==> config.mk <==
export PLATFORM = ihp-sg13g2
export DESIGN_NAME = memory_bus_arbiter
export DESIGN_NICKNAME = d
export VERILOG_FILES = /design/src/rtl/memory_bus_arbiter.sv
export SDC_FILE = /design/constraint.sdc
export NUM_CORES = 1
export LEC_CHECK = 0
export BUFFER_PORTS_ARGS = -buffer_cell sg13g2_buf_2
export CAP_MARGIN = 25
export CORE_MARGIN = 30
export CORE_UTILIZATION = 48
export DETAILED_ROUTE_END_ITERATION = 8
export PLACE_DENSITY_LB_ADDON = 0.15
export SETUP_SLACK_MARGIN = 0.05
export SYNTH_ARGS = -nofsm -noshare
export SYNTH_HDL_FRONTEND = slang
export SYNTH_SLANG_ARGS = --single-unit
==> constraint.sdc <==
create_clock -name clk -period 1.7 [get_ports clk]
set_input_delay 0.34 -clock clk [delete_from_list [all_inputs] [get_ports clk]]
set_output_delay 0.34 -clock clk [all_outputs]
set_load 0.02 [all_outputs]
==> src/rtl/memory_bus_arbiter.sv <==
`default_nettype none
// ============================================================================
// Module      : memory_bus_arbiter
// Description : Shares the single Memory port between the core bus and the
//               Interpreter bus. Features: round-robin arbitration, an
//               interpreter lock, page-mode translation of core addresses,
//               a response timeout, and the end-of-program address detector.
// Revision    : 1.0 - initial release
// ============================================================================
module memory_bus_arbiter #(
   parameter int DATA_WIDTH       = 32,
   parameter int ADDR_WIDTH       = 32,
   parameter int PAGE_OFFSET_BITS = 6,
   parameter int TIMEOUT_CYCLES   = 1024
) (
   input  logic                                   clk,
   input  logic                                   reset,

   // core bus
   input  logic                                   core_read,
   input  logic                                   core_write,
   input  logic [ADDR_WIDTH-1:0]                  core_address,
   input  logic [DATA_WIDTH-1:0]                  core_write_data,
   output logic [DATA_WIDTH-1:0]                  core_read_data,
   output logic                                   core_response,

   // interpreter bus
   input  logic                                   intp_read,
   input  logic                                   intp_write,
   input  logic [ADDR_WIDTH-1:0]                  intp_address,
   input  logic [DATA_WIDTH-1:0]                  intp_write_data,
   output logic [DATA_WIDTH-1:0]                  intp_read_data,
   output logic                                   intp_response,

   // control and status
   input  logic                                   intp_lock,
   input  logic                                   bus_mode,
   input  logic [ADDR_WIDTH-PAGE_OFFSET_BITS-1:0] page_number,
   input  logic [ADDR_WIDTH-1:0]                  end_position,
   input  logic                                   clear_finish,
   output logic                                   finish_execution,
   output logic                                   timeout_error,

   // memory port
   output logic                                   mem_read,
   output logic                                   mem_write,
   output logic [ADDR_WIDTH-1:0]                  mem_address,
   output logic [DATA_WIDTH-1:0]                  mem_write_data,
   input  logic [DATA_WIDTH-1:0]                  mem_read_data,
   input  logic                                   mem_response,

   output logic                                   owner
);

   // Counter only needs to reach TIMEOUT_CYCLES-1.
   localparam int                 c_CNT_W    = $clog2(TIMEOUT_CYCLES);
   localparam logic [c_CNT_W-1:0] c_CNT_LAST = c_CNT_W'(TIMEOUT_CYCLES - 1);
   localparam logic [c_CNT_W-1:0] c_CNT_ONE  = c_CNT_W'(1);

   // FSM encoding
   localparam logic [1:0] c_IDLE       = 2'd0;
   localparam logic [1:0] c_GRANT_CORE = 2'd1;
   localparam logic [1:0] c_GRANT_INTP = 2'd2;

   // Owner encoding
   localparam logic c_OWNER_INTP = 1'b0;
   localparam logic c_OWNER_CORE = 1'b1;

   logic [1:0]            r_state;
   logic                  r_owner;
   logic [c_CNT_W-1:0]    r_count;
   logic                  r_mem_read;
   logic                  r_mem_write;
   logic [ADDR_WIDTH-1:0] r_mem_address;
   logic [DATA_WIDTH-1:0] r_mem_write_data;
   logic                  r_finish;
   logic                  r_timeout_error;

   logic                  w_core_req;
   logic                  w_intp_req;
   logic                  w_start;
   logic                  w_pick_core;
   logic                  w_in_grant;
   logic                  w_last_cycle;
   logic                  w_done;
   logic                  w_timeout;
   logic                  w_end_hit;
   logic [ADDR_WIDTH-1:0] w_core_xlat_addr;

   // ------------------------------------------------------------------------
   // Request qualification and arbitration decision
   // ------------------------------------------------------------------------
   // The lock only masks the core's eligibility; an in-flight core grant is
   // never affected because arbitration happens in IDLE only.
   assign w_core_req  = (core_read | core_write) & ~intp_lock;
   assign w_intp_req  = intp_read | intp_write;
   assign w_start     = w_core_req | w_intp_req;

   // On a tie the requester that is not the last owner wins.
   assign w_pick_core = (w_core_req & w_intp_req) ? (r_owner == c_OWNER_INTP)
                                                  : w_core_req;

   // Page mode replaces everything above the page offset with page_number.
   assign w_core_xlat_addr = bus_mode ? {page_number, core_address[PAGE_OFFSET_BITS-1:0]}
                                      : core_address;

   // ------------------------------------------------------------------------
   // Completion conditions
   // ------------------------------------------------------------------------
   assign w_in_grant   = (r_state == c_GRANT_CORE) | (r_state == c_GRANT_INTP);
   assign w_last_cycle = (r_count == c_CNT_LAST);
   assign w_done       = w_in_grant & (mem_response | w_last_cycle);
   // A response arriving on the final cycle still counts as a normal completion.
   assign w_timeout    = w_in_grant & w_last_cycle & ~mem_response;

   // End-of-program detection looks at the core bus regardless of the grant.
   assign w_end_hit = (core_read | core_write) &
                      (bus_mode ? (core_address[PAGE_OFFSET_BITS-1:0] ==
                                   end_position[PAGE_OFFSET_BITS-1:0])
                                : (core_address == end_position));

   // Main state machine: IDLE arbitrates, GRANT_x waits for completion.
   always_ff @(posedge clk or negedge reset) begin
      if (!reset) begin
         r_state <= c_IDLE;
      end else begin
         case (r_state)
            c_IDLE: begin
               if (w_start) begin
                  r_state <= w_pick_core ? c_GRANT_CORE : c_GRANT_INTP;
               end
            end
            c_GRANT_CORE,
            c_GRANT_INTP: begin
               if (w_done) begin
                  r_state <= c_IDLE;
               end
            end
            default: begin
               r_state <= c_IDLE;
            end
         endcase
      end
   end

   // Owner remembers the most recent grant for round-robin tie breaking.
   always_ff @(posedge clk or negedge reset) begin
      if (!reset) begin
         r_owner <= c_OWNER_INTP;
      end else if ((r_state == c_IDLE) && w_start) begin
         r_owner <= w_pick_core ? c_OWNER_CORE : c_OWNER_INTP;
      end
   end

   // Timeout counter: counts grant cycles, cleared in IDLE and on completion.
   always_ff @(posedge clk or negedge reset) begin
      if (!reset) begin
         r_count <= '0;
      end else if (!w_in_grant || w_done) begin
         r_count <= '0;
      end else begin
         r_count <= r_count + c_CNT_ONE;
      end
   end

   // Memory request registers: loaded from the winner, held through the grant.
   always_ff @(posedge clk or negedge reset) begin
      if (!reset) begin
         r_mem_read       <= 1'b0;
         r_mem_write      <= 1'b0;
         r_mem_address    <= '0;
         r_mem_write_data <= '0;
      end else if ((r_state == c_IDLE) && w_start) begin
         // Read and write together are treated as a write.
         if (w_pick_core) begin
            r_mem_read       <= core_read & ~core_write;
            r_mem_write      <= core_write;
            r_mem_address    <= w_core_xlat_addr;
            r_mem_write_data <= core_write_data;
         end else begin
            r_mem_read       <= intp_read & ~intp_write;
            r_mem_write      <= intp_write;
            r_mem_address    <= intp_address;
            r_mem_write_data <= intp_write_data;
         end
      end else if (w_done) begin
         r_mem_read  <= 1'b0;
         r_mem_write <= 1'b0;
      end
   end

   // Sticky status flags; clear_finish wins over a coincident set.
   always_ff @(posedge clk or negedge reset) begin
      if (!reset) begin
         r_finish        <= 1'b0;
         r_timeout_error <= 1'b0;
      end else if (clear_finish) begin
         r_finish        <= 1'b0;
         r_timeout_error <= 1'b0;
      end else begin
         if (w_end_hit) begin
            r_finish <= 1'b1;
         end
         if (w_timeout) begin
            r_timeout_error <= 1'b1;
         end
      end
   end

   // Completion routing: same-cycle response and data to the current owner only.
   always_comb begin
      core_response  = 1'b0;
      intp_response  = 1'b0;
      core_read_data = '0;
      intp_read_data = '0;
      if (w_done) begin
         if (r_state == c_GRANT_CORE) begin
            core_response = 1'b1;
            if (mem_response) begin
               core_read_data = mem_read_data;
            end
         end else begin
            intp_response = 1'b1;
            if (mem_response) begin
               intp_read_data = mem_read_data;
            end
         end
      end
   end

   assign mem_read         = r_mem_read;
   assign mem_write        = r_mem_write;
   assign mem_address      = r_mem_address;
   assign mem_write_data   = r_mem_write_data;
   assign owner            = r_owner;
   assign finish_execution = r_finish;
   assign timeout_error    = r_timeout_error;

endmodule
`default_nettype wire

==> ihp-sg13g2_excerpts/config.mk <==
# Excerpt of ihp-sg13g2/config.mk
# The design's config.mk overrides what is set with ?=.
export DONT_USE_CELLS += \
sg13g2_lgcp_1 \
sg13g2_sighold \
sg13g2_slgcp_1 \
sg13g2_dfrbp_2
export IO_PLACER_V ?= Metal2
export IO_PLACER_H ?= Metal3
export CORE_MARGIN ?= 17.5
export PLACE_DENSITY ?= 0.65
export MIN_ROUTING_LAYER    ?= Metal2
export MAX_ROUTING_LAYER    ?= Metal5
==> ihp-sg13g2_excerpts/tech.lef <==
# Excerpt of ihp-sg13g2/lef/sg13g2_tech.lef
LAYER Metal1
  TYPE ROUTING ;
  DIRECTION HORIZONTAL ;
  PITCH 0.42 ;
  WIDTH 0.16 ;
END Metal1
LAYER Metal2
  TYPE ROUTING ;
  DIRECTION VERTICAL ;
  PITCH 0.48 ;
  WIDTH 0.20 ;
END Metal2
LAYER Metal3
  TYPE ROUTING ;
  DIRECTION HORIZONTAL ;
  PITCH 0.42 ;
  WIDTH 0.20 ;
END Metal3
LAYER Metal4
  TYPE ROUTING ;
  DIRECTION VERTICAL ;
  PITCH 0.48 ;
  WIDTH 0.20 ;
END Metal4
LAYER Metal5
  TYPE ROUTING ;
  DIRECTION HORIZONTAL ;
  PITCH 0.42 ;
  WIDTH 0.20 ;
END Metal5
# Excerpt of ihp-sg13g2/lef/sg13g2_stdcell.lef
SITE CoreSite
  CLASS CORE ;
  SIZE 0.48 BY 3.78 ;
END CoreSite
==> ihp-sg13g2_excerpts/setRC.tcl <==
# Excerpt of ihp-sg13g2/setRC.tcl
# kohm/um and pF/um, for estimates until the routed wires are extracted.
set_layer_rc -layer Metal2 -resistance 2.53519E-03 -capacitance 1.69121E-04
set_layer_rc -layer Metal3 -resistance 1.54329E-03 -capacitance 1.82832E-04
set_layer_rc -layer Metal4 -resistance 6.31424E-04 -capacitance 1.66454E-04
set_layer_rc -layer Metal5 -resistance 6.84051E-04 -capacitance 8.57431E-05
set_wire_rc -signal -resistance 2.07259E-03 -capacitance 1.73072E-04
set_wire_rc -clock -resistance 2.48603E-03 -capacitance 1.44812E-04
==> ihp-sg13g2_excerpts/cells.lib <==
/* Excerpt of the cell library that the flow read, with its values unchanged. It holds, for a
   selection of cell families, the type with the most instances after synthesis of run 1. It also
   covers part of the worst setup path after layout of run 1. Some of that path's arcs have their
   delay table, with only the index points near the path's slews and loads. The other tables are
   samples, cut to their first index points. Everything else is left out. */
/* ihp-sg13g2/lib/sg13g2_stdcell_typ_1p20V_25C.lib */
library (sg13g2_stdcell_typ_1p20V_25C) {
  delay_model : table_lookup;
  capacitive_load_unit (1,pf);
  leakage_power_unit : "1pW";
  time_unit : "1ns";
  voltage_unit : "1V";
  nom_temperature : 25;
  nom_voltage : 1.2;
  operating_conditions (sg13g2_stdcell_typ_1p20V_25C) {
    process : 1;
    temperature : 25;
    voltage : 1.2;
  }
  lu_table_template (TIMING_DELAY_7x7ds1) {
    variable_1 : input_net_transition;
    variable_2 : total_output_net_capacitance;
  }
  power_lut_template (passive_POWER_7x1ds1) {
    variable_1 : input_transition_time;
  }
  cell (sg13g2_a22oi_1) {
    area : 10.8486;
    cell_leakage_power : 138.865;
    pin (Y) {
      direction : "output";
      function : "!((A1*A2)+(B1*B2))";
      max_capacitance : 0.3;
    }
    pin (A1) {
      direction : "input";
      capacitance : 0.00310361;
      rise_capacitance : 0.00308057;
      fall_capacitance : 0.00312665;
    }
    pin (A2) {
      direction : "input";
      capacitance : 0.00309569;
      rise_capacitance : 0.00314706;
      fall_capacitance : 0.00304433;
    }
    pin (B1) {
      direction : "input";
      capacitance : 0.00303787;
      rise_capacitance : 0.00317505;
      fall_capacitance : 0.0029007;
    }
    pin (B2) {
      direction : "input";
      capacitance : 0.00301539;
      rise_capacitance : 0.00307879;
      fall_capacitance : 0.002952;
    }
  }
  cell (sg13g2_buf_1) {
    area : 7.2576;
    pin (X) {
      direction : "output";
      function : "A";
      max_capacitance : 0.3;
      timing () {
        related_pin : "A";
        timing_sense : positive_unate;
        timing_type : combinational;
        cell_fall (TIMING_DELAY_7x7ds1) {
          index_1 ("0.0186, 0.0966, 0.174");
          index_2 ("0.001, 0.0234, 0.039");
          values ( \
            "0.0526983, 0.107891, 0.142774", \
            "0.0854813, 0.142136, 0.177085", \
            "0.105421, 0.163464, 0.198522" \
          );
        }
      }
    }
    pin (A) {
      direction : "input";
      capacitance : 0.00226339;
      rise_capacitance : 0.00229273;
      fall_capacitance : 0.00223405;
    }
  }
  cell (sg13g2_buf_2) {
    area : 9.072;
    pin (X) {
      direction : "output";
      function : "A";
      max_capacitance : 0.6;
      timing () {
        related_pin : "A";
        timing_sense : positive_unate;
        timing_type : combinational;
        cell_rise (TIMING_DELAY_7x7ds1) {
          index_1 ("0.0186, 0.0966");
          index_2 ("0.001, 0.0468");
          values ( \
            "0.0560683, 0.126202", \
            "0.0935084, 0.164723" \
          );
        }
      }
    }
    pin (A) {
      direction : "input";
      capacitance : 0.00261926;
      rise_capacitance : 0.002663;
      fall_capacitance : 0.00257552;
    }
  }
  cell (sg13g2_dfrbpq_1) {
    area : 48.9888;
    cell_leakage_power : 510.516;
    pin (Q) {
      direction : "output";
      function : "IQ";
      max_capacitance : 0.3;
      timing () {
        related_pin : "CLK";
        timing_sense : non_unate;
        timing_type : rising_edge;
        cell_fall (TIMING_DELAY_7x7ds1) {
          index_1 ("0.0186, 0.0966");
          index_2 ("0.001, 0.0234, 0.039");
          values ( \
            "0.154285, 0.209118, 0.243731", \
            "0.191894, 0.246853, 0.281603" \
          );
        }
      }
    }
    pin (CLK) {
      direction : "input";
      capacitance : 0.00276968;
      rise_capacitance : 0.00296935;
      fall_capacitance : 0.00253673;
      internal_power () {
        rise_power (passive_POWER_7x1ds1) {
          index_1 ("0.0186, 0.0966, 0.174");
          values ( \
            "0.0110468, 0.0106605, 0.0106869" \
          );
        }
      }
    }
    pin (D) {
      direction : "input";
      capacitance : 0.00141962;
      rise_capacitance : 0.00140953;
      fall_capacitance : 0.00142972;
    }
    pin (RESET_B) {
      direction : "input";
      capacitance : 0.00508666;
      rise_capacitance : 0.00509659;
      fall_capacitance : 0.00507838;
    }
    ff (IQ,IQN) {
      clear : "RESET_B'";
      clocked_on : "CLK";
      next_state : "D";
    }
  }
  cell (sg13g2_nand2_1) {
    area : 7.2576;
    cell_leakage_power : 81.2456;
    pin (Y) {
      direction : "output";
      function : "!(A*B)";
      max_capacitance : 0.3;
    }
    pin (A) {
      direction : "input";
      capacitance : 0.00288593;
      rise_capacitance : 0.00292764;
      fall_capacitance : 0.00284422;
    }
    pin (B) {
      direction : "input";
      capacitance : 0.00297812;
      rise_capacitance : 0.00309603;
      fall_capacitance : 0.0028602;
    }
  }
  cell (sg13g2_nand2b_2) {
    area : 14.5152;
    pin (Y) {
      direction : "output";
      function : "!(!A_N*B)";
      max_capacitance : 0.6;
      timing () {
        related_pin : "A_N";
        timing_sense : positive_unate;
        timing_type : combinational;
        cell_fall (TIMING_DELAY_7x7ds1) {
          index_1 ("0.0966, 0.174");
          index_2 ("0.001, 0.0468");
          values ( \
            "0.122387, 0.226631", \
            "0.148539, 0.254066" \
          );
        }
      }
    }
    pin (A_N) {
      direction : "input";
      capacitance : 0.00219968;
      rise_capacitance : 0.00223209;
      fall_capacitance : 0.00216728;
    }
    pin (B) {
      direction : "input";
      capacitance : 0.00561566;
      rise_capacitance : 0.00570838;
      fall_capacitance : 0.00552294;
    }
  }
  cell (sg13g2_nor2_1) {
    area : 7.2576;
    cell_leakage_power : 82.9235;
    pin (Y) {
      direction : "output";
      function : "!(A+B)";
      max_capacitance : 0.3;
      timing () {
        related_pin : "B";
        timing_sense : negative_unate;
        timing_type : combinational;
        cell_rise (TIMING_DELAY_7x7ds1) {
          index_1 ("0.0186, 0.0966");
          index_2 ("0.001, 0.0234");
          values ( \
            "0.0354437, 0.167884", \
            "0.0583183, 0.203188" \
          );
        }
      }
    }
    pin (A) {
      direction : "input";
      capacitance : 0.00304068;
      rise_capacitance : 0.00301218;
      fall_capacitance : 0.00306918;
    }
    pin (B) {
      direction : "input";
      capacitance : 0.00291906;
      rise_capacitance : 0.00299277;
      fall_capacitance : 0.00284534;
    }
  }
  cell (sg13g2_o21ai_1) {
    area : 9.072;
    cell_leakage_power : 126.64;
    pin (Y) {
      direction : "output";
      function : "!((A1+A2)*B1)";
      max_capacitance : 0.3;
    }
    pin (A1) {
      direction : "input";
      capacitance : 0.00337155;
      rise_capacitance : 0.00346418;
      fall_capacitance : 0.00327892;
    }
    pin (A2) {
      direction : "input";
      capacitance : 0.0033406;
      rise_capacitance : 0.00352754;
      fall_capacitance : 0.00315366;
    }
    pin (B1) {
      direction : "input";
      capacitance : 0.00320963;
      rise_capacitance : 0.00329962;
      fall_capacitance : 0.00311964;
    }
  }
}
**Use of the excerpt's cells after synthesis of run 1**

Instances and area:

| library cell | number | total area (µm²) |
|---|---|---|
| nand2_1 | 100 | 725.8 |
| nor2_1 | 85 | 616.9 |
| dfrbpq_1 | 81 | 3968.1 |
| o21ai_1 | 68 | 616.9 |
| a22oi_1 | 65 | 705.2 |
| buf_1 | 26 | 188.7 |
| buf_2 | 7 | 63.5 |
| other types (20) | 130 | 1816.2 |
| total | 562 | 8701.2 |

**Worst setup path after layout of run 1, arc by arc**

Loads are pin plus wire capacitance. Wire resistance can move a delay away from a plain table lookup.

- Path type: register -> output
- Launch clock arrival: 0.3237 ns

Arc by arc:

| library cell | arc | edge in and out | wire delay to the input (ns) | input slew (ns) | fanout | load capacitance (pF) | cell delay (ns) | arrival at the output (ns) |
|---|---|---|---|---|---|---|---|---|
| dfrbpq_1 | CLK to Q | rise to fall | 0.0000 | 0.0334 | 8 | 0.0348 | 0.2412 | 0.5649 |
| nand2b_2 | A_N to Y | fall to fall | 0.0001 | 0.1119 | 6 | 0.0264 | 0.1853 | 0.7503 |
| buf_1 | A to X | fall to fall | 0.0007 | 0.1032 | 3 | 0.0119 | 0.1148 | 0.8658 |
| buf_1 | A to X | fall to fall | 0.0000 | 0.0471 | 7 | 0.0284 | 0.1315 | 0.9973 |
| nor2_1 | B to Y | fall to rise | 0.0004 | 0.0940 | 1 | 0.0050 | 0.0836 | 1.0812 |
| buf_2 | A to X | rise to rise | 0.0000 | 0.0711 | 1 | 0.0262 | 0.1200 | 1.2013 |

- Data arrival time: 1.2017 ns
- Required time: 1.3600 ns
- Slack: 0.1583 ns

==> results of run 1 <==
==> synth_stat cells, types with 7 or more instances <==
master | number | area, µm²
buf_2 | 7 | 63.5
buf_1 | 26 | 189
a22oi_1 | 65 | 705
mux2_1 | 27 | 490
xnor2_1 | 24 | 348
xor2_1 | 17 | 247
nand2_1 | 100 | 726
inv_1 | 11 | 59.9
o21ai_1 | 68 | 617
dfrbpq_1 | 81 | 3970
buf_8 | 8 | 189
nor2_1 | 85 | 617
nand4_1 | 8 | 87.1
buf_4 | 7 | 102
==> cell usage in the layout (no fill, tap or decap), types with 4 or more instances in the layout <==
cell type and count:
buf_2 368, nand2_1 100, nor2_1 85, dfrbpq_1 81
buf_1 75, o21ai_1 68, a22oi_1 65, mux2_1 27
inv_1 26, xnor2_1 24, buf_8 18, xor2_1 17
nand4_1 8, nor3_1 4, or2_1 4, buf_4 4
==> metal layers <==
| metal | routed length (µm) | track usage | share of wire |
|---|---|---|---|
| Metal5 | 0 | 0 | 0 |
| Metal4 | 888 | 0.00527 | 0.027 |
| Metal3 | 14100 | 0.170 | 0.43 |
| Metal2 | 17800 | 0.280 | 0.54 |
==> state kept, by name, summed over array words and instances, names as in the netlist <==
| signal | flops |
|---|---|
| owner | 1 |
| finish_execution | 1 |
| r_state | 2 |
| r_count | 10 |
| mem_write | 1 |
| timeout_error | 1 |
| mem_address | 32 |
| mem_write_data | 32 |
| mem_read | 1 |
==> stage by stage <==
stage	instances	utilization	worst slack [ns]
after floorplan	562	-	0.484
after global placement	955	0.680	0.123
after detailed placement	957	0.680	0.00572
after CTS	989	0.707	0.0622
after global routing	994	0.710	0.0454
final	994	0.710	0.158
==> path summary, 6_finish.rpt <==
path | slack [ns] | endpoint | from
hold reg to reg | 0.28 | mem_address[23]$_DFFE_PN0P_ | mem_address[23]$_DFFE_PN0P_
max in group asynchronous | 0.91 | mem_address[27]$_DFFE_PN0P_ | reset
setup reg to reg | 0.36 | mem_write_data[0]$_DFFE_PN0P_ | owner$_DFFE_PN0P_
hold / removal | 0.15 | finish_execution$_DFFE_PN0P_ | clear_finish
setup / recovery | 0.16 | intp_read_data[12] | r_state[0]$_DFFE_PN0P_
min in group asynchronous | 0.25 | mem_address[8]$_DFFE_PN0P_ | reset
==> worst max-delay path, stage by stage, from the launching register on <==
cell      delay [ns]
dfrbpq_1        0.24
nand2b_2        0.19
buf_1           0.11
buf_1           0.13
nor2_1          0.08
buf_2           0.12
==> repair_timing <==
item / CTS / global route
setup buffers: 0 / 5
endpoints found under the setup margin: 0 / 16
gates resized for setup: 0 / 2
==> cell type report <==
cell class / count / area, µm² / share of cell area
inverter: 11 / 59.9 / 0.00474
multi-input combinational: 422 / 4140 / 0.328
sequential: 81 / 3970 / 0.314
clock buffer: 17 / 392 / 0.0311
clock inverter: 15 / 81.6 / 0.00647
timing repair buffer: 448 / 3970 / 0.315
==> cells by family (layout without fill, tap and decap cells) <==
kind of cell              count (synthesis)  in the layout  share of synthesized area
muxes                                    27             27                     0.0563
AOI/OAI and AO/OA                       140            140                      0.162
xor gates and xnor gates                 41             41                     0.0684
and+or+nand+nor                         214            214                      0.189
buffers and inverters                    59            491                     0.0692
DFF                                      81             81                      0.456
==> report_power, final <==
group          internal, µW  switching (µW)
logic                  1200            2020
registers              3690             277
clock network           735             520
total                  5630            2810
==> results.yml, run 1 <==
run_status:
  outcome: "complete, but fails checks"
  violations: "fanout limit"
floorplanning:
  die_h_um: 195
  die_area_um2: 37900
  n_tap_cell: 0
  design.core.area_um2: 17800
  io_pins: 363
  die_w_um: 195
  rows: 35
  start_util: 0.489
clock_tree:
  htreeDepth: 4
  root_buffer: "buf_4"
  path_clk_slew_ns: 0.03
  cts_tree: "done"
  clockBufferDepth: 2
  clock_latency_ns: 0.33
  cts_buffers: 17
  hold_buffers: 0
  numClockSinks: 81
critical_path:
  rr_worst_depth: 8
  cp_max_fo: 8
  arrival_ns: 1.20
  end_kind: "output port"
  path_class: "flip-flop to output port"
  cp.required_ns: 1.36
  startpoint_type: "flip-flop"
power:
  p_leak_uw: 0.402
  ir_drop_uv: 11700
  power_uw: 8440
  power_density_nw_per_um2: 669
sta:
  max_freq_mhz: 649
  drv_fanout: 1
  fin_hold_ws_ns: 0.150
  worst_clock_skew_ns: 0.00365
  final-max-slew-violation-count: 0
  finalSetupViolations: 0
  finalCritPeriodShare: 0.907
  period_minus_slack_ns: 1.54
  worst_pin_slew_ns: 0.324
  finalSetupTns_ns: 0
  max_slew_margin: 0.871
  final_hold_viol_count: 0
  rsz0062_at_grt: "yes"
global_routing:
  antenna_found_initial: 0
  grt_usage: 0.111
  grt_max_degree: 17
  grt_remaining_overflow: 0
  grt_pass1_wl_mm: 46.1
  grt_pass1_vias: 5724
drt:
  dr.pass1.iters: 5
  route.detailed.drc: 0
  drtAntennaViolNets: 0
  routedWlPerCell_um: 33.0
  avgViaCountPerCell: 5.60
  dr.first_iter.drc_count: 315
  wirelength_mm: 32.8
  num_vias: 5564
hold_path:
  whs_path_depth: 2
  hp-class: "primary input to flip-flop"
cells_and_area:
  fin_area_um2: 12600
  nets: 1209
  fillCellCount: 915
  antennaDiodeCount: 0
  drive_gt1_frac: 0.398
  area.growth.synth_to_final_pct: 45.0
synthesis:
  synth.distinct_cells: 27
  ys_ff_latch: 81
  syn_inst: 562
  syn_area_um2: 8700
  yosysSeqAreaShare: 0.456
  yosys_warnings: 1
  synth_area_per_cell_um2: 15.5
  synth.net_count: 790
  synthFlopType: "dfrbpq_1"
run:
  drv_cap: 0
placed_design:
  placed_area_um2: 12100
  gp_congestion: 0.643
  io_buffers: 362
  dpl.hpwl_mm: 29.0
(Power assumes the default switching activity.)
==> run 2, diff against run 1 <==
--- a/config.mk
+++ b/config.mk
@@ -7,6 +7,7 @@
 export LEC_CHECK = 0
 export BUFFER_PORTS_ARGS = -buffer_cell sg13g2_buf_2
 export CAP_MARGIN = 25
+export CORE_ASPECT_RATIO = 1.75
 export CORE_MARGIN = 30
 export CORE_UTILIZATION = 48
 export DETAILED_ROUTE_END_ITERATION = 8
==> results.yml, run 2 (synthesized netlist as in run 1, its figures left out) <==
clock_tree:
  cts_setup_buffers: 0
  path_clk_slew_ns: 0.03
  clock_latency_ns: 0.29
  htreeDepth: 4
  clockBufferDepth: 2
  cts_buffers: 17
  numClockSinks: 81
  root_buffer: "buf_8"
  cts_tree: "done"
global_routing:
  grt_remaining_overflow: 0
  grt_pass1_wl_mm: 46.7
  grt_max_degree: 17
  grt_pass1_vias: 5678
  antenna_found_initial: 0
  grt_usage: 0.114
floorplanning:
  start_util: 0.484
  io_pins: 363
  die_area_um2: 38500
  rows: 47
  die_w_um: 162
  n_tap_cell: 0
  design.core.area_um2: 18000
  die_h_um: 238
cells_and_area:
  mostFrequentLayoutCells: "buf_2 (371), nand2_1 (100), nor2_1 (85)"
  fin_area_um2: 13000
  fillCellCount: 875
  area.growth.synth_to_final_pct: 49.2
  drive_gt1_frac: 0.398
  antennaDiodeCount: 0
  final_common_cell: "buf_2"
  nets: 1209
critical_path:
  path_class: "flip-flop to output port"
  arrival_ns: 1.21
  critPathBufInv: 3
  end_kind: "output port"
  cp_max_fo: 8
  cpMostUsedCell: "buf_1"
  cp_top_family: "buffers and inverters"
  cp.required_ns: 1.36
  startpoint_type: "flip-flop"
  cpPeakStageDelay_ns: 0.24
  cp_cell_sequence: "nand2b_1 -> buf_1 -> buf_1 -> nor2_1 -> buf_2"
  cp_slowest_cell: "dfrbpq_1"
drt:
  avgViaCountPerCell: 5.75
  num_vias: 5713
  wirelength_mm: 33.8
  route.detailed.drc: 0
  routedWlPerCell_um: 34.0
  drtAntennaViolNets: 0
  dr.first_iter.drc_count: 417
  dr.pass1.iters: 4
run_status:
  outcome: "complete, but fails checks"
  violations: "fanout limit"
sta:
  period_minus_slack_ns: 1.55
  drv_fanout: 1
  setup_slack_ns: 0.155
  max_freq_mhz: 647
  worst_pin_slew_ns: 0.258
  finalSetupTns_ns: 0
  finalSetupViolations: 0
  final_hold_viol_count: 0
  max_slew_margin: 0.897
  finalCritPeriodShare: 0.909
  final-max-slew-violation-count: 0
  rsz0062_at_grt: "no"
  worst_clock_skew_ns: 0.00710
placed_design:
  placed_area_um2: 12100
  place_ws_ns: 0.0680
  gp_congestion: 0.671
  dpl.hpwl_mm: 30.1
  io_buffers: 362
power:
  p_leak_uw: 0.413
  power_density_nw_per_um2: 716
  ir_drop_uv: 11900
hold_path:
  hp-class: "primary input to flip-flop"
run:
  drv_cap: 0
[run 2: layout make-up]
type | count | area [µm²] | area share
timing repair buffer | 448 | 3990 | 0.307
multi-input combinational | 422 | 4130 | 0.318
clock inverter | 15 | 81.6 | 0.00629
sequential | 81 | 3970 | 0.306
inverter | 11 | 59.9 | 0.00461
clock buffer | 17 | 749 | 0.0577
[run 2: path summary, 6_finish.rpt]
kind / from / endpoint / slack, ns / cells past startpoint
setup / recovery: r_state[0]$_DFFE_PN0P_ / intp_read_data[24] / 0.15 / 5
hold / removal: clear_finish / finish_execution$_DFFE_PN0P_ / 0.19 / 2
setup reg to reg: owner$_DFFE_PN0P_ / mem_write_data[9]$_DFFE_PN0P_ / 0.39 / 6
hold reg to reg: mem_write_data[5]$_DFFE_PN0P_ / mem_write_data[5]$_DFFE_PN0P_ / 0.28 / 2
max in group asynchronous: reset / mem_write_data[13]$_DFFE_PN0P_ / 0.89 / 3
min in group asynchronous: reset / r_count[3]$_DFF_PN0_ / 0.31 / 1
[run 2: through the flow]
step	total power, µW	util	hold WS (ns)	instances
6_report	9300	0.721	0.190	994
5_1_grt	9740	0.721	0.179	994
4_1_cts	9350	0.721	0.180	994
3_5_place_dp	7270	0.675	0.276	962
3_3_place_gp	7180	0.675	0.272	962
2_1_floorplan	5730	-	0.276	562
[run 2: worst reg2reg max path: stages, from the launching register on]
cell      delay (ns)
dfrbpq_1        0.20
a221oi_1        0.19
buf_1           0.17
buf_1           0.18
buf_1           0.21
a22oi_1         0.12
o21ai_1         0.11
[run 2: layer usage]
layer / vias up / track usage / share of wire / wire length [µm]
Metal1: 2845 / - / - / -
Metal2: 2660 / 0.268 / 0.47 / 15900
Metal3: 208 / 0.192 / 0.49 / 16400
Metal4: 0 / 0.00613 / 0.044 / 1500
Metal5: - / 0 / 0 / 0
[run 2: what timing repair did]
item,in CTS,in global routing
resized for setup,0,2
hold buffers,0,0
endpoints found under the setup margin,0,10
[run 2: power by group]
group	switching [µW]	total [µW]	internal, µW
logic	2030	3260	1230
registers	277	3970	3700
clock network	635	2070	1430
total	2940	9300	6360
==> run 3, diff against run 2 <==
--- a/config.mk
+++ b/config.mk
@@ -8,7 +8,6 @@
 export BUFFER_PORTS_ARGS = -buffer_cell sg13g2_buf_2
 export CAP_MARGIN = 25
 export CORE_ASPECT_RATIO = 1.75
-export CORE_MARGIN = 30
 export CORE_UTILIZATION = 48
 export DETAILED_ROUTE_END_ITERATION = 8
 export PLACE_DENSITY_LB_ADDON = 0.15
==> results.yml, run 3 (synthesized netlist as in run 1, its figures left out) <==
cells_and_area:
  fin_util: 0.738
  mostFrequentLayoutCells: "buf_2 (369), nand2_1 (100), buf_1 (88)"
  final_common_cell: "buf_2"
  area.growth.synth_to_final_pct: 49.4
  nets: 1219
  drive_gt1_frac: 0.389
  layout.cells.non_filler: 1004
  antennaDiodeCount: 0
global_routing:
  antenna_found_initial: 0
  grt_usage: 0.134
  grt_remaining_overflow: 0
  grt_pass1_vias: 5694
  grt_pass1_wl_mm: 42.4
  grt_max_degree: 17
floorplanning:
  io_pins: 363
  n_tap_cell: 0
  die_h_um: 213
  start_util: 0.494
  die_area_um2: 29200
  die_w_um: 137
  design.core.area_um2: 17600
  rows: 46
drt:
  metal4_length_mm: 1.65
  routedWlPerCell_um: 29.4
  dr.pass1.iters: 4
  route.detailed.drc: 0
  drtAntennaViolNets: 0
  wirelength_mm: 29.6
  wl_metal2_mm: 15.3
  dr.first_iter.drc_count: 389
  dr_wl_metal3_mm: 12.6
  num_vias: 5754
  avgViaCountPerCell: 5.73
hold_path:
  hp-class: "primary input to flip-flop"
  whs_path_depth: 2
  hold_path_startpoint: "clear_finish"
  hold_end: "timeout_error$_DFFE_PN0P_"
critical_path:
  cpPeakStageDelay_ns: 0.26
  cp_cell_sequence: "nand2b_1 -> buf_1 -> nor2_1 -> buf_2"
  timing.reg2reg.setup_slack_ns: 0.30
  cp_max_fo: 8
  path_class: "flip-flop to output port"
  r2r-start: "owner$_DFFE_PN0P_"
  cp_slowest_cell: "nand2b_1"
  rr_worst_depth: 7
  arrival_ns: 1.19
  startpoint_type: "flip-flop"
  end_kind: "output port"
  worstReg2RegEnd: "mem_write_data[4]$_DFFE_PN0P_"
  critPathLaunch: "r_state[0]$_DFFE_PN0P_"
  cp.required_ns: 1.36
sta:
  rsz0062_at_grt: "no"
  period_minus_slack_ns: 1.53
  finalCritPeriodShare: 0.900
  drv_fanout: 1
  fin_hold_ws_ns: 0.189
  finalSetupViolations: 0
  worst_pin_slew_ns: 0.245
  worst_clock_skew_ns: 0.00585
  final-max-slew-violation-count: 0
  max_freq_mhz: 654
  final_hold_viol_count: 0
  max_slew_margin: 0.902
clock_tree:
  cts_buffers: 17
  path_clk_slew_ns: 0.03
  root_buffer: "buf_8"
  numClockSinks: 81
  cts_setup_buffers: 0
  clock_latency_ns: 0.29
  cts_tree: "done"
  clockBufferDepth: 2
  htreeDepth: 4
power:
  power_density_nw_per_um2: 709
  ir_drop_uv: 14400
  p_leak_uw: 0.386
placed_design:
  dpl.hpwl_mm: 25.9
  dp.cells: 972
  gp_congestion: 0.676
  io_buffers: 362
run:
  drv_cap: 0
run_status:
  outcome: "complete, but fails checks"
  violations: "fanout limit"
## run 3: changes by cell type in the layout (fill, tap and decap cells not counted), sizes merged
cell	before	now
buf	465	475
## run 3: cell type report
class | count | area, µm²
Clock buffer | 17 | 749
Clock inverter | 15 | 81.6
Fill cell | 848 | 4610
Inverter | 11 | 59.9
Multi-Input combinational cell | 422 | 4130
Sequential cell | 81 | 3970
Timing Repair Buffer | 458 | 4010
## run 3: per-stage QoR
step | power [µW] | worst slack (ns) | instance area [µm²] | setup TNS [ns]
after global placement | 7070 | 0.192 | 12200 | 0
final | 9220 | 0.170 | 13000 | 0
after floorplan | 5730 | 0.484 | 8700 | 0
after global routing | 9650 | 0.0524 | 13000 | 0
after CTS | 9250 | 0.148 | 13000 | 0
after detailed placement | 7170 | -0.0220 | 12200 | -0.0518
## run 3: routing by layer
| metal | vias up | global-route usage | share of wire |
|---|---|---|---|
| Metal5 | - | 0 | 0 |
| Metal1 | 2868 | - | - |
| Metal3 | 277 | 0.195 | 0.43 |
| Metal4 | 0 | 0.00620 | 0.056 |
| Metal2 | 2609 | 0.350 | 0.52 |
## run 3: power breakdown
part	switching (µW)	internal, µW
Clock	624	1430
Combinational	1980	1190
Sequential	291	3700
Total	2900	6320
## run 3: timing repair
item | in CTS | in global routing
gates resized for setup | 0 | 2
hold buffers | 0 | 0
endpoints found under the setup margin | 0 | 8
## run 3: worst max-delay path by stage
stage,end,slack [ns],depth (start not counted)
after floorplan,intp_read_data[10],0.48,4
after global placement,mem_write_data[22]$_DFFE_PN0P_,0.19,8
after detailed placement,mem_write_data[4]$_DFFE_PN0P_,-0.02,9
after CTS,core_read_data[1],0.15,5
after global routing,intp_read_data[8],0.05,4
final,intp_read_data[8],0.17,4
## run 3: critical path: cells and delay by family, from the launching register on
kind | cells | cell delay (ns)
simple gates | 2 | 0.34
flops | 1 | 0.24
buf+inv | 2 | 0.32
